**config.mk**
```make
export PLATFORM = asap7
export DESIGN_NAME = jtag_scan_sequencer
export DESIGN_NICKNAME = d
export VERILOG_FILES = /design/src/rtl/jtag_scan_sequencer.sv
export SDC_FILE = /design/constraint.sdc
export NUM_CORES = 1
export LEC_CHECK = 0
export BUFFER_PORTS_ARGS = -buffer_cell BUFx2_ASAP7_75t_R
export CAP_MARGIN = 20
export CORE_UTILIZATION = 60
export CORNER = WC
export DETAILED_ROUTE_END_ITERATION = 10
export PLACE_DENSITY = 0.92
export SYNTH_ARGS = -nofsm -noshare
export SYNTH_HDL_FRONTEND = slang
export SYNTH_SLANG_ARGS = --single-unit
```
**constraint.sdc**
```tcl
# times in ps, capacitances in fF
create_clock -name clk -period 1756 [get_ports clk]
set_input_delay 351.2 -clock clk [delete_from_list [all_inputs] [get_ports clk]]
set_output_delay 351.2 -clock clk [all_outputs]
set_load 3 [all_outputs]
```
**src/rtl/jtag_scan_sequencer.sv**
```systemverilog
`default_nettype none
// ============================================================================
// Module   : jtag_scan_sequencer
// Turns single commands into complete TAP walks (reset, IR/DR scan, RTI pad).
// Optional TDO capture into rsp_data: define JTAG_SCAN_SEQUENCER_CAPTURE_EN.
// Revision : 1.0
// ============================================================================
module jtag_scan_sequencer #(
  parameter int IR_LENGTH  = 4,
  parameter int MAX_DR_LEN = 64,
  parameter int TCK_DIV    = 2
) (
  input  logic                  clk,
  input  logic                  trst_,
  input  logic                  cmd_valid,
  output logic                  cmd_ready,
  input  logic [1:0]            cmd_op,
  input  logic [6:0]            cmd_len,
  input  logic [MAX_DR_LEN-1:0] cmd_data,
  output logic                  rsp_valid,
  output logic                  rsp_err,
  output logic [MAX_DR_LEN-1:0] rsp_data,
  output logic                  tck,
  output logic                  tms,
  output logic                  tdi,
  input  logic                  tdo
);

  localparam logic [1:0] c_op_tap_reset = 2'd0;
  localparam logic [1:0] c_op_scan_ir   = 2'd1;
  localparam logic [1:0] c_op_scan_dr   = 2'd2;
  localparam logic [1:0] c_op_idle      = 2'd3;

  localparam int                 c_div_w   = $clog2(2 * TCK_DIV);
  localparam logic [c_div_w-1:0] c_rise_at = c_div_w'(TCK_DIV - 1);
  localparam logic [c_div_w-1:0] c_samp_at = c_div_w'(TCK_DIV);
  localparam logic [c_div_w-1:0] c_end_at  = c_div_w'(2 * TCK_DIV - 1);

  typedef enum logic [2:0] {
    S_IDLE      = 3'd0,
    S_PREAMBLE  = 3'd1,
    S_SHIFT     = 3'd2,
    S_POSTAMBLE = 3'd3,
    S_RESP      = 3'd4
  } state_t;

  state_t                r_state, w_state_nxt;
  logic [1:0]            r_op;
  logic [6:0]            r_len;
  logic [6:0]            r_cnt;
  logic [5:0]            r_pre;
  logic [MAX_DR_LEN-1:0] r_sh;
  logic [c_div_w-1:0]    r_div;
  logic                  r_tck, r_tms, r_tdi;
  logic                  r_tap_known;
  logic                  r_rsp_err;

  logic                  w_active, w_pulse_end, w_last, w_accept;
  logic                  w_err, w_no_pulse, w_is_scan;
  logic [5:0]            w_pre_tms;
  logic [6:0]            w_pre_cnt;
  logic [6:0]            w_shift_len;

  always_comb begin
    w_active    = (r_state == S_PREAMBLE) || (r_state == S_SHIFT) || (r_state == S_POSTAMBLE);
    w_pulse_end = w_active && (r_div == c_end_at);
    w_last      = (r_cnt == 7'd1);
    w_accept    = (r_state == S_IDLE) && cmd_valid;
    w_err       = ((cmd_op != c_op_tap_reset) && !r_tap_known) ||
                  ((cmd_op == c_op_scan_dr) && ((cmd_len == 7'd0) || (cmd_len > 7'(MAX_DR_LEN))));
    w_no_pulse  = w_err || ((cmd_op == c_op_idle) && (cmd_len == 7'd0));
    w_is_scan   = (r_op == c_op_scan_ir) || (r_op == c_op_scan_dr);
    w_shift_len = (r_op == c_op_scan_ir) ? 7'(IR_LENGTH) : r_len;

    // Preamble TMS patterns are consumed LSB first
    w_pre_tms = 6'b000000;
    w_pre_cnt = cmd_len;
    case (cmd_op)
      c_op_tap_reset: begin w_pre_tms = 6'b011111; w_pre_cnt = 7'd6; end
      c_op_scan_ir:   begin w_pre_tms = 6'b000011; w_pre_cnt = 7'd4; end
      c_op_scan_dr:   begin w_pre_tms = 6'b000001; w_pre_cnt = 7'd3; end
      default:        ;
    endcase

    w_state_nxt = r_state;
    case (r_state)
      S_IDLE:      if (cmd_valid) w_state_nxt = w_no_pulse ? S_RESP : S_PREAMBLE;
      S_PREAMBLE:  if (w_pulse_end && w_last) w_state_nxt = w_is_scan ? S_SHIFT : S_RESP;
      S_SHIFT:     if (w_pulse_end && w_last) w_state_nxt = S_POSTAMBLE;
      S_POSTAMBLE: if (w_pulse_end && w_last) w_state_nxt = S_RESP;
      S_RESP:      w_state_nxt = S_IDLE;
      default:     w_state_nxt = S_IDLE;
    endcase

    cmd_ready = (r_state == S_IDLE);
    rsp_valid = (r_state == S_RESP);
  end

  always_ff @(posedge clk or posedge trst_) begin
    if (trst_) r_state <= S_IDLE;
    else       r_state <= w_state_nxt;
  end

  always_ff @(posedge clk or posedge trst_) begin
    if (trst_) begin
      r_op        <= 2'd0;
      r_len       <= 7'd0;
      r_cnt       <= 7'd0;
      r_pre       <= 6'd0;
      r_sh        <= '0;
      r_div       <= '0;
      r_tck       <= 1'b0;
      r_tms       <= 1'b1;
      r_tdi       <= 1'b0;
      r_tap_known <= 1'b0;
      r_rsp_err   <= 1'b0;
    end else begin
      if (w_active) r_div <= w_pulse_end ? '0 : r_div + 1'b1;
      if (w_active && (r_div == c_rise_at)) r_tck <= 1'b1;
      if (w_pulse_end) r_tck <= 1'b0;

      case (r_state)
        S_IDLE: if (w_accept) begin
          r_op  <= cmd_op;
          r_len <= cmd_len;
          r_sh  <= cmd_data;
          r_div <= '0;
          if (w_no_pulse) begin
            r_rsp_err <= w_err;
          end else begin
            r_tms <= w_pre_tms[0];
            r_pre <= {1'b0, w_pre_tms[5:1]};
            r_cnt <= w_pre_cnt;
            r_tdi <= 1'b0;
          end
        end
        S_PREAMBLE: if (w_pulse_end) begin
          if (!w_last) begin
            r_cnt <= r_cnt - 7'd1;
            r_tms <= r_pre[0];
            r_pre <= {1'b0, r_pre[5:1]};
          end else if (w_is_scan) begin
            r_cnt <= w_shift_len;
            r_tms <= (w_shift_len == 7'd1);
            r_tdi <= r_sh[0];
          end else begin
            r_rsp_err <= 1'b0;
            if (r_op == c_op_tap_reset) r_tap_known <= 1'b1;
          end
        end
        S_SHIFT: if (w_pulse_end) begin
          // Last shift bit leaves via Exit1; postamble walks Update then RTI
          r_cnt <= w_last ? 7'd2 : r_cnt - 7'd1;
          r_tms <= w_last ? 1'b1 : (r_cnt == 7'd2);
          r_tdi <= w_last ? 1'b0 : r_sh[1];
          r_sh  <= r_sh >> 1;
        end
        S_POSTAMBLE: if (w_pulse_end) begin
          r_cnt <= r_cnt - 7'd1;
          r_tms <= 1'b0;
          if (w_last) r_rsp_err <= 1'b0;
        end
        default: ;
      endcase
    end
  end

  assign tck     = r_tck;
  assign tms     = r_tms;
  assign tdi     = r_tdi;
  assign rsp_err = r_rsp_err;

`ifdef JTAG_SCAN_SEQUENCER_CAPTURE_EN
  logic [MAX_DR_LEN-1:0] r_cap;
  logic [MAX_DR_LEN-1:0] r_rsp_data;
  logic [6:0]            w_align;

  assign w_align = 7'(MAX_DR_LEN) - w_shift_len;

  // TDO enters at the MSB and is right-justified when the scan completes
  always_ff @(posedge clk or posedge trst_) begin
    if (trst_) begin
      r_cap      <= '0;
      r_rsp_data <= '0;
    end else begin
      if (w_accept) r_cap <= '0;
      if ((r_state == S_SHIFT) && (r_div == c_samp_at)) r_cap <= {tdo, r_cap[MAX_DR_LEN-1:1]};
      if (w_accept && w_no_pulse) r_rsp_data <= '0;
      if ((r_state == S_PREAMBLE) && w_pulse_end && w_last && !w_is_scan) r_rsp_data <= '0;
      if ((r_state == S_POSTAMBLE) && w_pulse_end && w_last) r_rsp_data <= r_cap >> w_align;
    end
  end

  assign rsp_data = r_rsp_data;
`else
  logic w_unused_tdo;
  assign w_unused_tdo = tdo;
  assign rsp_data     = '0;
`endif

endmodule
`default_nettype wire
```
**asap7_excerpts/config.mk**
```make
# From asap7/config.mk (excerpt)
# A value set with ?= is a default, which the design's own settings replace.
export DONT_USE_CELLS          = *x1p*_ASAP7* *xp*_ASAP7*
export DONT_USE_CELLS          += SDF* ICG*
export IO_PLACER_H             ?= M4
export IO_PLACER_V             ?= M5
export PLACE_DENSITY ?= 0.60
export MIN_ROUTING_LAYER       ?= M2
export MIN_CLK_ROUTING_LAYER   ?= M4
export MAX_ROUTING_LAYER       ?= M7
```
**asap7_excerpts/tech.lef**
```lef
# From asap7/lef/asap7_tech_1x_201209.lef (excerpt)
LAYER M2
  TYPE ROUTING ;
  DIRECTION HORIZONTAL ;
  WIDTH 0.018 ;
  PITCH 0.045 0.036 ;
END M2
LAYER M3
  TYPE ROUTING ;
  DIRECTION VERTICAL ;
  PITCH 0.036 ;
  WIDTH 0.018 ;
END M3
LAYER M4
  TYPE ROUTING ;
  DIRECTION HORIZONTAL ;
  PITCH 0.048 ;
  WIDTH 0.024 ;
END M4
LAYER M5
  TYPE ROUTING ;
  DIRECTION VERTICAL ;
  PITCH 0.048 ;
  WIDTH 0.024 ;
END M5
LAYER M6
  TYPE ROUTING ;
  DIRECTION HORIZONTAL ;
  PITCH 0.064 ;
  WIDTH 0.032 ;
END M6
LAYER M7
  TYPE ROUTING ;
  DIRECTION VERTICAL ;
  PITCH 0.064 ;
  WIDTH 0.032 ;
  TYPE ROUTING ;
  DIRECTION VERTICAL ;
END M7
# From asap7/lef/asap7sc7p5t_28_R_1x_220121a.lef (excerpt)
SITE asap7sc7p5t
  CLASS CORE ;
  SIZE 0.054 BY 0.270 ;
END asap7sc7p5t
```
**asap7_excerpts/setRC.tcl**
```tcl
# From asap7/setRC.tcl (excerpt)
# Resistance in kohm and capacitance in fF, per um of wire. Final timing uses extracted values instead.
set_layer_rc -layer M2 -resistance 4.62311E-02 -capacitance 1.84542E-01
set_layer_rc -layer M3 -resistance 3.63251E-02 -capacitance 1.53955E-01
set_layer_rc -layer M4 -resistance 2.03083E-02 -capacitance 1.89434E-01
set_layer_rc -layer M5 -resistance 1.93005E-02 -capacitance 1.71593E-01
set_layer_rc -layer M6 -resistance 1.18619E-02 -capacitance 1.76146E-01
set_layer_rc -layer M7 -resistance 1.25311E-02 -capacitance 1.47030E-01
set_wire_rc -signal -resistance 3.23151E-02 -capacitance 1.73323E-01
set_wire_rc -clock -resistance 5.13971E-02 -capacitance 1.44549E-01
```
**asap7_excerpts/cells.lib**
```liberty
/* Parts of the Liberty data used for synthesis and timing (excerpt, values as in the source). It
   holds, for a selection of cell families, the type with the most total area after synthesis of the
   first run. It also covers part of the worst setup path after layout of the first run. Some of
   that path's arcs have their delay table, with only the index points near the path's slews and
   loads. Units and nominal conditions, the same in each file, are given once. Everything else is
   left out. */
/* asap7/lib/NLDM/asap7sc7p5t_AO_RVT_SS_nldm_211120.lib.gz */
library (asap7sc7p5t_AO_RVT_SS_nldm_211120) {
  delay_model : table_lookup;
  capacitive_load_unit (1,ff);
  leakage_power_unit : "1pW";
  time_unit : "1ps";
  voltage_unit : "1V";
  input_threshold_pct_fall : 50;
  input_threshold_pct_rise : 50;
  nom_temperature : 100;
  nom_voltage : 0.63;
  output_threshold_pct_fall : 50;
  output_threshold_pct_rise : 50;
  slew_lower_threshold_pct_fall : 10;
  slew_lower_threshold_pct_rise : 10;
  slew_upper_threshold_pct_fall : 90;
  slew_upper_threshold_pct_rise : 90;
  operating_conditions (PVT_0P63V_100C) {
    process : 1;
    temperature : 100;
    voltage : 0.63;
  }
  cell (AOI21x1_ASAP7_75t_R) {
    area : 0.11664;
    leakage_power () {
      value : 1808.77;
    }
    pin (Y) {
      direction : output;
      function : "(!A1 * !B) + (!A2 * !B)";
    }
    pin (A1) {
      direction : input;
      capacitance : 1.02945;
    }
    pin (A2) {
      direction : input;
      capacitance : 0.885352;
    }
    pin (B) {
      direction : input;
      capacitance : 1.06635;
    }
  }
}
/* asap7/lib/NLDM/asap7sc7p5t_INVBUF_RVT_SS_nldm_220122.lib.gz */
library (asap7sc7p5t_INVBUF_RVT_SS_nldm_211120) {
  lu_table_template (delay_template_7x7_x1) {
    variable_1 : input_net_transition;
    variable_2 : total_output_net_capacitance;
  }
  cell (BUFx2_ASAP7_75t_R) {
    area : 0.0729;
    pin (Y) {
      direction : output;
      function : "A";
      timing () {
        related_pin : "A";
        timing_sense : positive_unate;
        timing_type : combinational;
        cell_fall (delay_template_7x7_x1) {
          index_1 ("10, 20, 40");
          index_2 ("2.88, 5.76");
          values ( \
            "33.9744, 41.8852", \
            "37.607, 45.5072", \
            "44.6455, 52.5143" \
          );
        }
      }
    }
    pin (A) {
      direction : input;
      capacitance : 0.5065;
    }
  }
  cell (INVx4_ASAP7_75t_R) {
    area : 0.08748;
    pin (Y) {
      direction : output;
      function : "!A";
      timing () {
        related_pin : "A";
        timing_sense : negative_unate;
        timing_type : combinational;
        cell_fall (delay_template_7x7_x1) {
          index_1 ("20, 40, 80");
          index_2 ("5.76, 11.52");
          values ( \
            "16.8706, 24.0388", \
            "22.9865, 31.6428", \
            "31.2518, 43.417" \
          );
        }
      }
    }
    pin (A) {
      direction : input;
      capacitance : 2.17094;
    }
  }
}
/* asap7/lib/NLDM/asap7sc7p5t_OA_RVT_SS_nldm_211120.lib.gz */
library (asap7sc7p5t_OA_RVT_SS_nldm_211120) {
  cell (OA211x2_ASAP7_75t_R) {
    area : 0.11664;
    leakage_power () {
      value : 2244.72;
    }
    pin (Y) {
      direction : output;
      function : "(A1 * B * C) + (A2 * B * C)";
    }
    pin (A1) {
      direction : input;
      capacitance : 0.452518;
    }
    pin (A2) {
      direction : input;
      capacitance : 0.481403;
    }
    pin (B) {
      direction : input;
      capacitance : 0.364942;
    }
    pin (C) {
      direction : input;
      capacitance : 0.375156;
    }
  }
}
/* asap7/lib/NLDM/asap7sc7p5t_SEQ_RVT_SS_nldm_220123.lib */
library (asap7sc7p5t_SEQ_RVT_SS_nldm_220123) {
  lu_table_template (delay_template_7x7) {
    variable_1 : input_net_transition;
    variable_2 : total_output_net_capacitance;
  }
  cell (DFFASRHQNx1_ASAP7_75t_R) {
    area : 0.37908;
    leakage_power () {
      value : 4004.39;
    }
    pin (QN) {
      direction : output;
      function : "IQN";
      timing () {
        related_pin : "CLK";
        timing_sense : non_unate;
        timing_type : rising_edge;
        cell_fall (delay_template_7x7) {
          index_1 ("20, 40, 80, 160");
          index_2 ("5.76, 11.52, 23.04");
          values ( \
            "129.978, 162.66, 220.817", \
            "136.878, 169.595, 227.733", \
            "147.952, 180.674, 238.76", \
            "163.615, 196.357, 254.443" \
          );
        }
      }
    }
    pin (CLK) {
      direction : input;
      capacitance : 0.433982;
    }
    pin (D) {
      direction : input;
      capacitance : 0.527811;
    }
    pin (RESETN) {
      direction : input;
      capacitance : 0.704025;
    }
    pin (SETN) {
      direction : input;
      capacitance : 1.02641;
    }
    ff (IQN,IQNN) {
      clear : "!SETN";
      clocked_on : "CLK";
      next_state : "!D";
      preset : "!RESETN";
    }
  }
}
/* asap7/lib/NLDM/asap7sc7p5t_SIMPLE_RVT_SS_nldm_211120.lib.gz */
library (asap7sc7p5t_SIMPLE_RVT_SS_nldm_211120) {
  lu_table_template (delay_template_7x7_x1) {
    variable_1 : input_net_transition;
    variable_2 : total_output_net_capacitance;
  }
  cell (AND2x4_ASAP7_75t_R) {
    area : 0.1458;
    pin (Y) {
      direction : output;
      function : "(A * B)";
      timing () {
        related_pin : "A";
        timing_sense : positive_unate;
        timing_type : combinational;
        cell_fall (delay_template_7x7_x1) {
          index_1 ("80, 160");
          index_2 ("5.76, 11.52, 23.04");
          values ( \
            "57.8123, 65.9665, 80.587", \
            "74.0895, 82.6853, 97.5509" \
          );
        }
      }
    }
    pin (A) {
      direction : input;
      capacitance : 0.952813;
    }
    pin (B) {
      direction : input;
      capacitance : 0.914873;
    }
  }
  cell (NAND2x2_ASAP7_75t_R) {
    area : 0.1458;
    pin (Y) {
      direction : output;
      function : "(!A) + (!B)";
      timing () {
        related_pin : "B";
        timing_sense : negative_unate;
        timing_type : combinational;
        cell_rise (delay_template_7x7_x1) {
          index_1 ("20, 40");
          index_2 ("2.88, 5.76");
          values ( \
            "22.496, 32.0957", \
            "29.5775, 39.4848" \
          );
        }
      }
    }
    pin (A) {
      direction : input;
      capacitance : 1.79122;
    }
    pin (B) {
      direction : input;
      capacitance : 1.91095;
    }
  }
}
```
# == Cells and area after synthesis of the first run, for the excerpt's cell types ==
# synth_cells_by_type
cell_type,count,area_um2
DFFASRHQNx1,94,35.634
AOI21x1,72,8.398
OA211x2,72,8.398
BUFx2,83,6.051
AND2x4,2,0.292
NAND2x2,1,0.146
INVx4,1,0.087
types not in the excerpt (30),241,22.526
all cells,566,81.531

# == Cell delays on the worst setup path of the routed design of the first run ==
# Extracted parasitics: loads include the wires, and delays are computed at the effective capacitance, not at the whole load.
# layout_path_start
kind,register to output
launch_clk_at_ps,94.8
# layout_path_arcs
cell_type,arc,edge_in_out,wire_delay_in_ps,input_slew_ps,output_load_fF,cell_delay_ps
DFFASRHQNx1,CLK->QN,rise->fall,0.0,41.9,9.53,158.0
AND2x4,A->Y,fall->fall,1.7,129.0,6.17,68.2
NAND2x2,B->Y,fall->rise,0.7,27.4,3.60,27.4
INVx4,A->Y,rise->fall,0.3,62.9,5.93,27.8
BUFx2,A->Y,fall->fall,0.7,30.5,3.25,42.2
# layout_path_end
arrival_ps,422.1
required_ps,1404.8
slack_ps,982.7

==> impl_results.md, run 1 <==
* Post_cts resized at 0
* First-pass GRT wire length at 2390 µm
* Fill count at between 600 and 700
* Clock Tree Buf Depth at 2
* Max-Cap Viols at 0
* DP Worst Slack at 950 ps
* DRC Markers at 0
* Final hold vios at 0
* Starting Density at between 60% and 70%
* Post-Route WL at 1450 µm
* IO Count at ~150
* FP Rows at 42
* Synth area leaders: DFFASRHQNx1 44%, AOI21x1 10%, OA211x2 10%, NAND2x1 9.2%, BUFx2 7.4%
* Root buffer cell: BUFx4
* Peak VDD IR at 1130 µV
* H-tree depth at 3
* Post-layout util at 68.8%
* Seq cells post-synth at 94
* Post-Place Cells at 790
* Total CTS buffers at 9
* Ys flop type: DFFASRHQNx1
* WS Path Type: reg2out
* Hold Crit Class: reg2reg
* Commonest cells post-synth: 94 x DFFASRHQNx1, 86 x NAND2x1, 83 x BUFx2
* Wire length per cell at around 1.8 µm
* Critical Path Fanout Max at 11
* Nets at about 790
* Status: complete, no violations
* Vias in the first global route at 5273
* DR pass1 iterations at 4
* Worst endpoint required time at 1405 ps
* RSZ-0062 raised after global routing: false
* FF+latch area at around 36 µm²
* Fin crit share at 44.0%
* Die Span Y at between 10 and 15 µm
* Vias at 5610
* Hold_ws at 80.9 ps
* Asr flop ratio synth at 100%
* GPL Wtd Cong at 0.549
* CTS clk-pin slew, worst paths at 42 ps
* All-Layer GR Usage at under 10%
* Hold Buf Count CTS at 0
* Fin. max-slew vios at 0
* CP Launch Type: flop
* Initial drt markers at 207
* Final setup TNS at 0 ps
* Final ANT Viol Nets at 0
* Port bufs at 81
* PnR worst setup slack at approximately 1000 ps
* Vias per inst at 6.96
* Largest net degree at the start of global routing at 90
* Arr. time, crit path at around 420 ps
* Post-synthesis area per instance at approximately 0.14 µm²
* CTS Sinks at 94
* Setup Buffers After CTS at 0
* Pwr Density at 2970 nW/µm²
* Pleak at 775 nW
* TritonCTS clock tree: done
* Die W at 13.7 µm
* Crit path time final at 773 ps
* DIE AREA at 186 µm²
* F_max at roughly 1.3 GHz
* Most frequent cell after synthesis: DFFASRHQNx1
* Synth warn at 1
* Non-filler cells, final at 806
* Max_slew headroom at 11.5%
* Area grow syn2layout at 11.1%
* Area share of the largest cell type after synthesis at a little over two fifths
* Worst setup EP type: primary output
* Slew @ Worst Pin at 283 ps
* Clock Skew at about 7.0 ps
* Clock Latency Late Sink at between 90 and 100 ps
* Post-synth top area cell: DFFASRHQNx1
* Core area at 132 µm²
* Ant. Diodes at 0
* Post-synthesis sequential area ratio at a little over two fifths
* Unique masters post-synth at 37
* Syn Std Cell Area at 81.5 µm²
* Fraction of layout cells with a size suffix above 1 at 30.2%
* Synth Instances at roughly 570
* Grt ovf at 0
* Post-DP HPWL at 1060 µm
* Area of the multi-input gates at 36.3 µm²
* Final setup viols at 0
-- area by class of cell --
class / instances / share of cell area (%)
sequential: 94 / 39.4
clock buffer: 11 / 1.32
timing repair buffer: 85 / 6.94
tie: 158 / 7.63
multi-input combinational: 343 / 40.1
inverter: 26 / 1.37
tap: 84 / 2.71
clock inverter: 5 / 0.564
-- report_power, final --
| part | switching (mW) | internal (mW) | total [mW] |
|---|---|---|---|
| clock network | 0.0173 | 0.0110 | 0.0283 |
| registers | 0.0210 | 0.0877 | 0.109 |
| logic | 0.0710 | 0.0605 | 0.132 |
| total | 0.109 | 0.159 | 0.269 |
-- flip-flops by register name, indices dropped and copies added (netlist names) --
signal,flops
r_cnt,7
r_state,3
r_len,7
tck,1
tdi,1
rsp_err,1
tms,1
r_tap_known,1
r_op,2
r_pre,4
r_sh,64
r_div,2
-- stage by stage --
step	total power [mW]	instance area (µm²)
after CTS	0.269	90.5
after floorplan	0.236	88.4
after global routing	0.280	90.5
final	0.269	90.5
after detailed placement	0.242	88.8
after global placement	0.238	88.8
-- final timing paths --
check | from | end | slack [ps] | cells past startpoint
max | r_state[2]$_DFFE_PP0P_ | cmd_ready | 983 | 4
min | r_sh[7]$_DFFE_PP0P_ | r_sh[7]$_DFFE_PP0P_ | 81 | 1
min in group asynchronous | trst_ | r_sh[33]$_DFFE_PP0P_ | 290 | 2
max reg2reg | r_state[0]$_DFFE_PP0P_ | r_sh[8]$_DFFE_PP0P_ | 1048 | 7
min reg2reg | r_sh[7]$_DFFE_PP0P_ | r_sh[7]$_DFFE_PP0P_ | 81 | 1
max in group asynchronous | trst_ | r_sh[43]$_DFFE_PP0P_ | 1222 | 3
-- layer usage --
| metal | up-vias | track usage [%] | wire length (µm) |
|---|---|---|---|
| M1 | 2045 | - | - |
| M7 | - | 0 | 0 |
| M5 | 0 | 3.80 | 95 |
| M6 | 0 | 0 | 0 |
| M4 | 90 | 3.57 | 185 |
| M2 | 3059 | 21.9 | 481 |
| M3 | 416 | 18.8 | 688 |
-- critical path, cell delays in order (launching register included) --
cell         delay, ps
DFFASRHQNx1        158
AND2x4              68
NAND2x2             27
INVx4               28
BUFx2               42
-- layout by cell type (no fill, tap or decap), types with 3 or more instances in the layout --
| cell type | n |
|---|---|
| OA211x2 | 72 |
| INVx1 | 23 |
| INVx4 | 3 |
| NAND2x1 | 86 |
| OR3x1 | 9 |
| AND4x1 | 4 |
| INVx6 | 3 |
| AO21x1 | 17 |
| OA21x2 | 19 |
| AOI21x1 | 72 |
| AND2x2 | 6 |
| TIEHIx1 | 94 |
| OAI21x1 | 8 |
| NOR2x1 | 8 |
| TIELOx1 | 64 |
| AO32x1 | 3 |
| AND3x1 | 11 |
| XOR2x2 | 3 |
| BUFx2 | 84 |
| OR2x2 | 5 |
| DFFASRHQNx1 | 94 |
| XNOR2x2 | 3 |
| AO221x1 | 3 |
| BUFx4 | 9 |
-- cell families after synthesis --
| kind of cell | after synthesis | share of synthesized area, % |
|---|---|---|
| XOR/XNOR | 6 | 1.18 |
| other | 2 | 0.107 |
| AND/OR/NAND/NOR | 137 | 15.3 |
| buffers and inverters | 127 | 11.6 |
| AO/OA/AOI/OAI | 200 | 28.1 |
| flip-flops | 94 | 43.7 |
Note: power is estimated with default switching activity, not from simulation.
==> inputs of run 2 (changes only) <==
--- a/config.mk
+++ b/config.mk
@@ -5,12 +5,13 @@
 export SDC_FILE = /design/constraint.sdc
 export NUM_CORES = 1
 export LEC_CHECK = 0
+export ABC_AREA = 1
 export BUFFER_PORTS_ARGS = -buffer_cell BUFx2_ASAP7_75t_R
 export CAP_MARGIN = 20
-export CORE_UTILIZATION = 60
+export CORE_UTILIZATION = 50
 export CORNER = WC
 export DETAILED_ROUTE_END_ITERATION = 10
-export PLACE_DENSITY = 0.92
+export PLACE_DENSITY = 0.82
 export SYNTH_ARGS = -nofsm -noshare
 export SYNTH_HDL_FRONTEND = slang
 export SYNTH_SLANG_ARGS = --single-unit
==> constraint.sdc (replaced) <==
# times in ps, capacitances in fF
create_clock -name clk -period 682 [get_ports clk]
set_input_delay 136.4 -clock clk [delete_from_list [all_inputs] [get_ports clk]]
set_output_delay 136.4 -clock clk [all_outputs]
set_load 3 [all_outputs]
==> impl_results.md, run 2 <==
* Syn Std Cell Area at 84.5 µm² (+3.6%)
* Synth area leaders: DFFASRHQNx1 42%, NAND2x1 11%, AOI21x1 9.0%, OA211x2 8.7%, BUFx2 7.9%
* Top reg by flops: r_sh
* Area share of the largest cell type after synthesis at 42.2% (-1.5 points)
* Max reg flops at 64 (unchanged)
* Area grow syn2layout at 13.7%
* DP Worst Slack at 116 ps (-834 ps)
* Ant. Diodes at 0 (unchanged)
* DR pass1 iterations at 4 (unchanged)
* Worst Setup SP: r_state[1]$_DFFE_PP0P_
* Post-Route WL at 1470 µm (+1.6%)
* Status: complete, no violations
* Critical Path Fanout Max at 9 (-2)
* Most frequent cell after synthesis: NAND2x1
* DRC Markers at 0 (unchanged)
* Die W at 15.0 µm (+9.8%)
* Setup Buffers After CTS at 0 (unchanged)
* Post-DP HPWL at 1080 µm (+1.3%)
* Pwr Density at 7450 nW/µm² (+150%)
* Final instance area at 96.0 µm² (+6.1%)
* H-tree depth at 3 (unchanged)
* WS Path Type: reg2reg
* M4 Use GR at 2.38% (-1.2 points)
* Ys flop type: DFFASRHQNx1
* Asr flop ratio synth at 100% (unchanged)
* Seq cells post-synth at 94 (unchanged)
* Vias in the first global route at 5477 (+3.9%)
* CP max stage cell: DFFASRHQNx1
* Final hold vios at 0 (unchanged)
* Delay of the slowest critical-path stage at 137 ps (-21 ps)
* Core area at 164 µm² (+25%)
* IO Count at 147 (unchanged)
* GPL Wtd Cong at 0.553 (+0.78%)
* Final setup viols at 0 (unchanged)
* Port bufs at 81 (unchanged)
* Hold Buf Count CTS at 0 (unchanged)
* Post-synthesis area per instance at 0.137 µm² (-5.0%)
* M2 usage at 18.8% (-3.1 points)
* Commonest cells post-synth: 106 x NAND2x1, 94 x DFFASRHQNx1, 92 x BUFx2
* Synth warn at 1 (unchanged)
* All-Layer GR Usage at 8.11% (-1.6 points)
* Post-synth top area cell: DFFASRHQNx1
* Largest net degree at the start of global routing at 73 (-19%)
* Pleak at 810 nW (+4.4%)
* Post-synthesis sequential area ratio at 42.2% (-1.5 points)
* Final setup TNS at 0 ps (unchanged)
* Clock Latency Late Sink at 98 ps (+2 ps)
* Synth Instances at 617 (+9.0%)
* Root buffer cell: BUFx4
* Max_slew headroom at 16.6% (+5.1 points)
* Crit path time final at 579 ps
* Peak VDD IR at 2360 µV (+110%)
* Final ANT Viol Nets at 0 (unchanged)
* CTS Sinks at 94 (unchanged)
* Initial drt markers at 178 (-14%)
* Post-layout util at 58.4% (-10 points)
* M3 Usage GRT at 15.6% (-3.3 points)
* Total CTS buffers at 9 (unchanged)
* FF-to-FF path depth at 10 (+3)
* Starting Density at 51.4% (-11 points)
* Clock Tree Buf Depth at 2 (unchanged)
* Max-Cap Viols at 0 (unchanged)
* DIE AREA at 225 µm² (+21%)
* Vias per inst at 6.49 (-6.7%)
* RR Endpoint: tms$_DFFE_PP1P_
* Slew @ Worst Pin at 267 ps (-16.3 ps)
* Post_cts resized at 0 (unchanged)
* Arr. time, crit path at 646 ps (+224 ps)
* Hold_ws at 72.0 ps (-8.91 ps)
* DP Area at 93.7 µm² (+5.5%)
* First-pass GRT wire length at 2460 µm (+3.1%)
* R2R setup slack at 103 ps (-945 ps)
* Crit path capture: tms$_DFFE_PP1P_
* Worst endpoint required time at 749 ps (-656 ps)
* Hold Crit Class: in2reg
* F_max at 1.73 GHz
* Grt ovf at 0 (unchanged)
* RSZ-0062 raised after global routing: false
* Worst setup EP type: flop
* Fraction of layout cells with a size suffix above 1 at 26.3% (-3.9 points)
* CP Launch Type: flop
* Non-filler cells, final at 876 (+8.7%)
* Wire length per cell at 1.68 µm (-6.5%)
* Die Span Y at 15.0 µm (+9.8%)
* Fin crit share at 84.9%
* TritonCTS clock tree: done
* Worst path cell trace: NAND2x2, NOR2x2, INVx2, NOR2x1, INVx1, NOR2x1, OR3x1, AOI21x1, OAI21x1, NAND2x2
* Unique masters post-synth at 30 (-19%)
* Fin. max-slew vios at 0 (unchanged)
* Total power at 0.715 mW (+170%)
* FP Rows at 47 (+12%)
* Commonest cells after routing, fill and taps aside: 106 x NAND2x1, 94 x DFFASRHQNx1, 94 x TIEHIx1
* Hold Path Stages at 2 (+1)
* Vias at 5688 (+1.4%)
* PnR worst setup slack at 103 ps (-880 ps)
* Post-Place Cells at 860 (+8.9%)
* Most common cell after layout, fill and taps aside: NAND2x1
* Top flop regs: r_sh (64), r_cnt (7), r_len (7)
* Nets at 854 (+7.6%)
* Clock Skew at 9.61 ps (+2.56 ps)
* Worst reg2reg path startpoint: r_state[1]$_DFFE_PP0P_
* CTS clk-pin slew, worst paths at 47 ps (+5 ps)
* GR peak layer: M2
run 2: power breakdown:
part / switching (mW) / internal, mW
clock: 0.0484 / 0.0247
sequential: 0.0455 / 0.221
combinational: 0.222 / 0.153
run 2: kinds of logic after synthesis:
group,synth area share (%)
and+or+nand+nor,19.7
xor gates and xnor gates,1.14
DFF,42.2
buffers and inverters,11.0
AOI/OAI and AO/OA,25.8
other,0.104
run 2: critical path: cells and delay by family (launching register included):
kind	cells	cell delay (ps)
AO/OA/AOI/OAI	2	134
flip-flops	1	137
buffers and inverters	2	51
AND/OR/NAND/NOR	6	223
run 2: layout make-up:
type	instances	area, µm²
fill	905	68.4
inverter	49	2.26
timing repair buffer	89	6.78
tap	94	2.74
clock inverter	7	1.36
multi-input combinational	376	39.4
sequential	94	35.6
clock buffer	9	0.919
tie	158	6.91
run 2: worst min-delay path by stage:
stage,from,endpoint,slack [ps]
CTS,cmd_len[1],r_len[1]$_DFFE_PP0P_,68
finish,cmd_len[1],r_len[1]$_DFFE_PP0P_,72
global route,cmd_len[1],r_len[1]$_DFFE_PP0P_,65
global placement,r_sh[47]$_DFFE_PP0P_,r_sh[47]$_DFFE_PP0P_,81
detailed placement,r_sh[15]$_DFFE_PP0P_,r_sh[15]$_DFFE_PP0P_,82
floorplan,r_sh[10]$_DFFE_PP0P_,r_sh[10]$_DFFE_PP0P_,79
run 2: layer usage:
layer  share of wire, %  vias up  routed length, µm
M2                   38     3120                555
M6                    0        0                  0
M3                   49      311                720
M7                    0        -                  0
M5                  5.6        0                 82
M4                  7.7       93                114
M1                    -     2164                  -
==> inputs of run 3 (changes only) <==
--- a/config.mk
+++ b/config.mk
@@ -8,10 +8,10 @@
 export ABC_AREA = 1
 export BUFFER_PORTS_ARGS = -buffer_cell BUFx2_ASAP7_75t_R
 export CAP_MARGIN = 20
-export CORE_UTILIZATION = 50
+export CORE_UTILIZATION = 56
 export CORNER = WC
 export DETAILED_ROUTE_END_ITERATION = 10
-export PLACE_DENSITY = 0.82
+export PLACE_DENSITY = 0.87
 export SYNTH_ARGS = -nofsm -noshare
 export SYNTH_HDL_FRONTEND = slang
 export SYNTH_SLANG_ARGS = --single-unit
==> constraint.sdc (replaced) <==
# times in ps, capacitances in fF
create_clock -name clk -period 550 [get_ports clk]
set_input_delay 110 -clock clk [delete_from_list [all_inputs] [get_ports clk]]
set_output_delay 110 -clock clk [all_outputs]
set_load 3 [all_outputs]
==> impl_results.md, run 3 (synthesis gave the netlist of run 2 again) <==
* Clock Tree Buf Depth at 2 (unchanged)
* Final ANT Viol Nets at 0 (unchanged)
* Post_cts resized at 0 (unchanged)
* Largest net degree at the start of global routing at 63 (-14%)
* Die W at 14.3 µm (-4.8%)
* Hold Buf Count CTS at 0 (unchanged)
* Worst reg2reg path startpoint: r_state[1]$_DFFE_PP0P_
* Vias at 5891 (+3.6%)
* IO Count at 147 (unchanged)
* DR pass1 iterations at 6 (+2)
* Root buffer cell: BUFx4
* Vias in the first global route at 5652 (+3.2%)
* Fin crit share at between 90 and 100%
* Fill count at 774 (-14%)
* Nets at 869 (+1.8%)
* Fraction of layout cells with a size suffix above 1 at 27.6% (+1.3 points)
* Fin. max-slew vios at 0 (unchanged)
* FF-to-FF path depth at 8 (-2)
* GPL Wtd Cong at 0.598 (+8.2%)
* WS Path Type: reg2out
* Clock Latency Late Sink at 95 ps (-3 ps)
* Peak VDD IR at 3690 µV (+56%)
* Slew @ Worst Pin at 226 ps (-41.0 ps)
* Post-Route WL at 1540 µm (+4.5%)
* Core area at 148 µm² (-9.8%)
* Vias per inst at 6.65 (+2.4%)
* Crit path time final at 528 ps
* Pwr Density at 9400 nW/µm² (+26%)
* CTS clk-pin slew, worst paths at 41 ps (-6 ps)
* Max_slew headroom at 29.5% (+13 points)
* TritonCTS clock tree: done
* Ant. Diodes at 0 (unchanged)
* Setup Buffers After CTS at 0 (unchanged)
* Top reg by flops: r_sh
* Max-Cap Viols at 0 (unchanged)
* Hold Crit Class: in2async
* Clock Skew at 6.67 ps (-2.93 ps)
* R2R setup slack at 27 ps (-76 ps)
* F_max at 1.89 GHz
* Max reg flops at 64 (unchanged)
* Post-DP HPWL at 1180 µm (+9.4%)
* Worst endpoint required time at 440 ps (-309 ps)
* Most common cell after layout, fill and taps aside: NAND2x1
* Grt ovf at 0 (unchanged)
* Final hold vios at 0 (unchanged)
* Total CTS buffers at 9 (unchanged)
* Final setup viols at 0 (unchanged)
* DP Worst Slack at 9.76 ps (-106 ps)
* H-tree depth at 3 (unchanged)
* Worst Setup SP: r_state[2]$_DFFE_PP0P_
* First-pass GRT wire length at 2560 µm (+3.9%)
* Critical Path Fanout Max at 6 (-3)
* Hold_ws at 41.1 ps (-30.9 ps)
* RSZ-0062 raised after global routing: false
* Starting Density at 57.0% (+5.6 points)
* Initial drt markers at 154 (-13%)
* Crit path capture: cmd_ready
* Area of the multi-input gates at 39.4 µm² (unchanged)
* CP Launch Type: flop
* All-Layer GR Usage at 9.28% (+1.2 points)
* Status: complete, no violations
* Wire length per cell at 1.74 µm (+3.4%)
* Port bufs at 81 (unchanged)
* Commonest cells after routing, fill and taps aside: 106 x NAND2x1, 94 x DFFASRHQNx1, 94 x TIEHIx1
* Pleak at 836 nW (+3.2%)
* Die Span Y at 14.3 µm (-4.8%)
* DIE AREA at 204 µm² (-9.3%)
* FP Rows at 45 (-4.3%)
* Arr. time, crit path at 418 ps (-228 ps)
* RR Endpoint: r_sh[17]$_DFFE_PP0P_
* PnR worst setup slack at 21.7 ps (-81.4 ps)
* Area grow syn2layout at 14.5%
* Post-layout util at 65.2% (+6.8 points)
* CTS Sinks at 94 (unchanged)
* FF+latch area at 35.6 µm² (unchanged)
* Worst setup EP type: primary output
* DRC Markers at 0 (unchanged)
* Top flop regs: r_sh (64), r_cnt (7), r_len (7)
[run 3: cell count changes in the layout (fill, tap and decap cells not counted), sizes merged]
cell | previous run | this run
BUF | 98 | 115
CKINVDC | 3 | 0
[run 3: report_power, final]
| part | switching, mW | internal (mW) | total (mW) |
|---|---|---|---|
| registers | 0.0561 | 0.274 | 0.330 |
| logic | 0.284 | 0.205 | 0.489 |
| clock network | 0.0524 | 0.0370 | 0.0895 |
| total | 0.392 | 0.515 | 0.909 |
[run 3: worst max-delay path, stage by stage, from the launching register on]
cell and delay (ps):
DFFASRHQNx1 124, NAND2x2 57, NOR2x2 39, BUFx2 54, BUFx2 47
[run 3: final cells by class]
class	instances	share of cell area (%)
Multi-Input combinational cell	376	40.8
Clock inverter	4	0.377
Clock buffer	11	1.34
Tap cell	90	2.71
Tie cell	158	7.15
Inverter	49	2.34
Sequential cell	94	36.9
Timing Repair Buffer	104	8.46
[run 3: metal layers]
| layer | global-route usage (%) | up-vias | wire length, µm |
|---|---|---|---|
| M7 | 0 | - | 0 |
| M2 | 20.3 | 3193 | 529 |
| M4 | 2.56 | 108 | 143 |
| M1 | - | 2193 | - |
| M3 | 18.7 | 397 | 784 |
| M6 | 0 | 0 | 0 |
| M5 | 3.89 | 0 | 83 |
[run 3: worst min path at each step]
stage | from | end
global placement | r_sh[26]$_DFFE_PP0P_ | r_sh[26]$_DFFE_PP0P_
detailed placement | r_sh[3]$_DFFE_PP0P_ | r_sh[3]$_DFFE_PP0P_
global route | trst_ | r_sh[22]$_DFFE_PP0P_
CTS | trst_ | r_sh[22]$_DFFE_PP0P_
finish | trst_ | r_sh[22]$_DFFE_PP0P_
floorplan | r_sh[10]$_DFFE_PP0P_ | r_sh[10]$_DFFE_PP0P_
[run 3: metrics by stage]
step | power, mW | cell area [µm²] | setup TNS, ps | instances
after global routing | 0.945 | 96.7 | 0 | 886
final | 0.909 | 96.7 | 0 | 886
after detailed placement | 0.813 | 94.6 | 0 | 867
after floorplan | 0.760 | 91.3 | -3.21 | 773
after CTS | 0.900 | 96.2 | 0 | 882
after global placement | 0.801 | 94.6 | 0 | 867
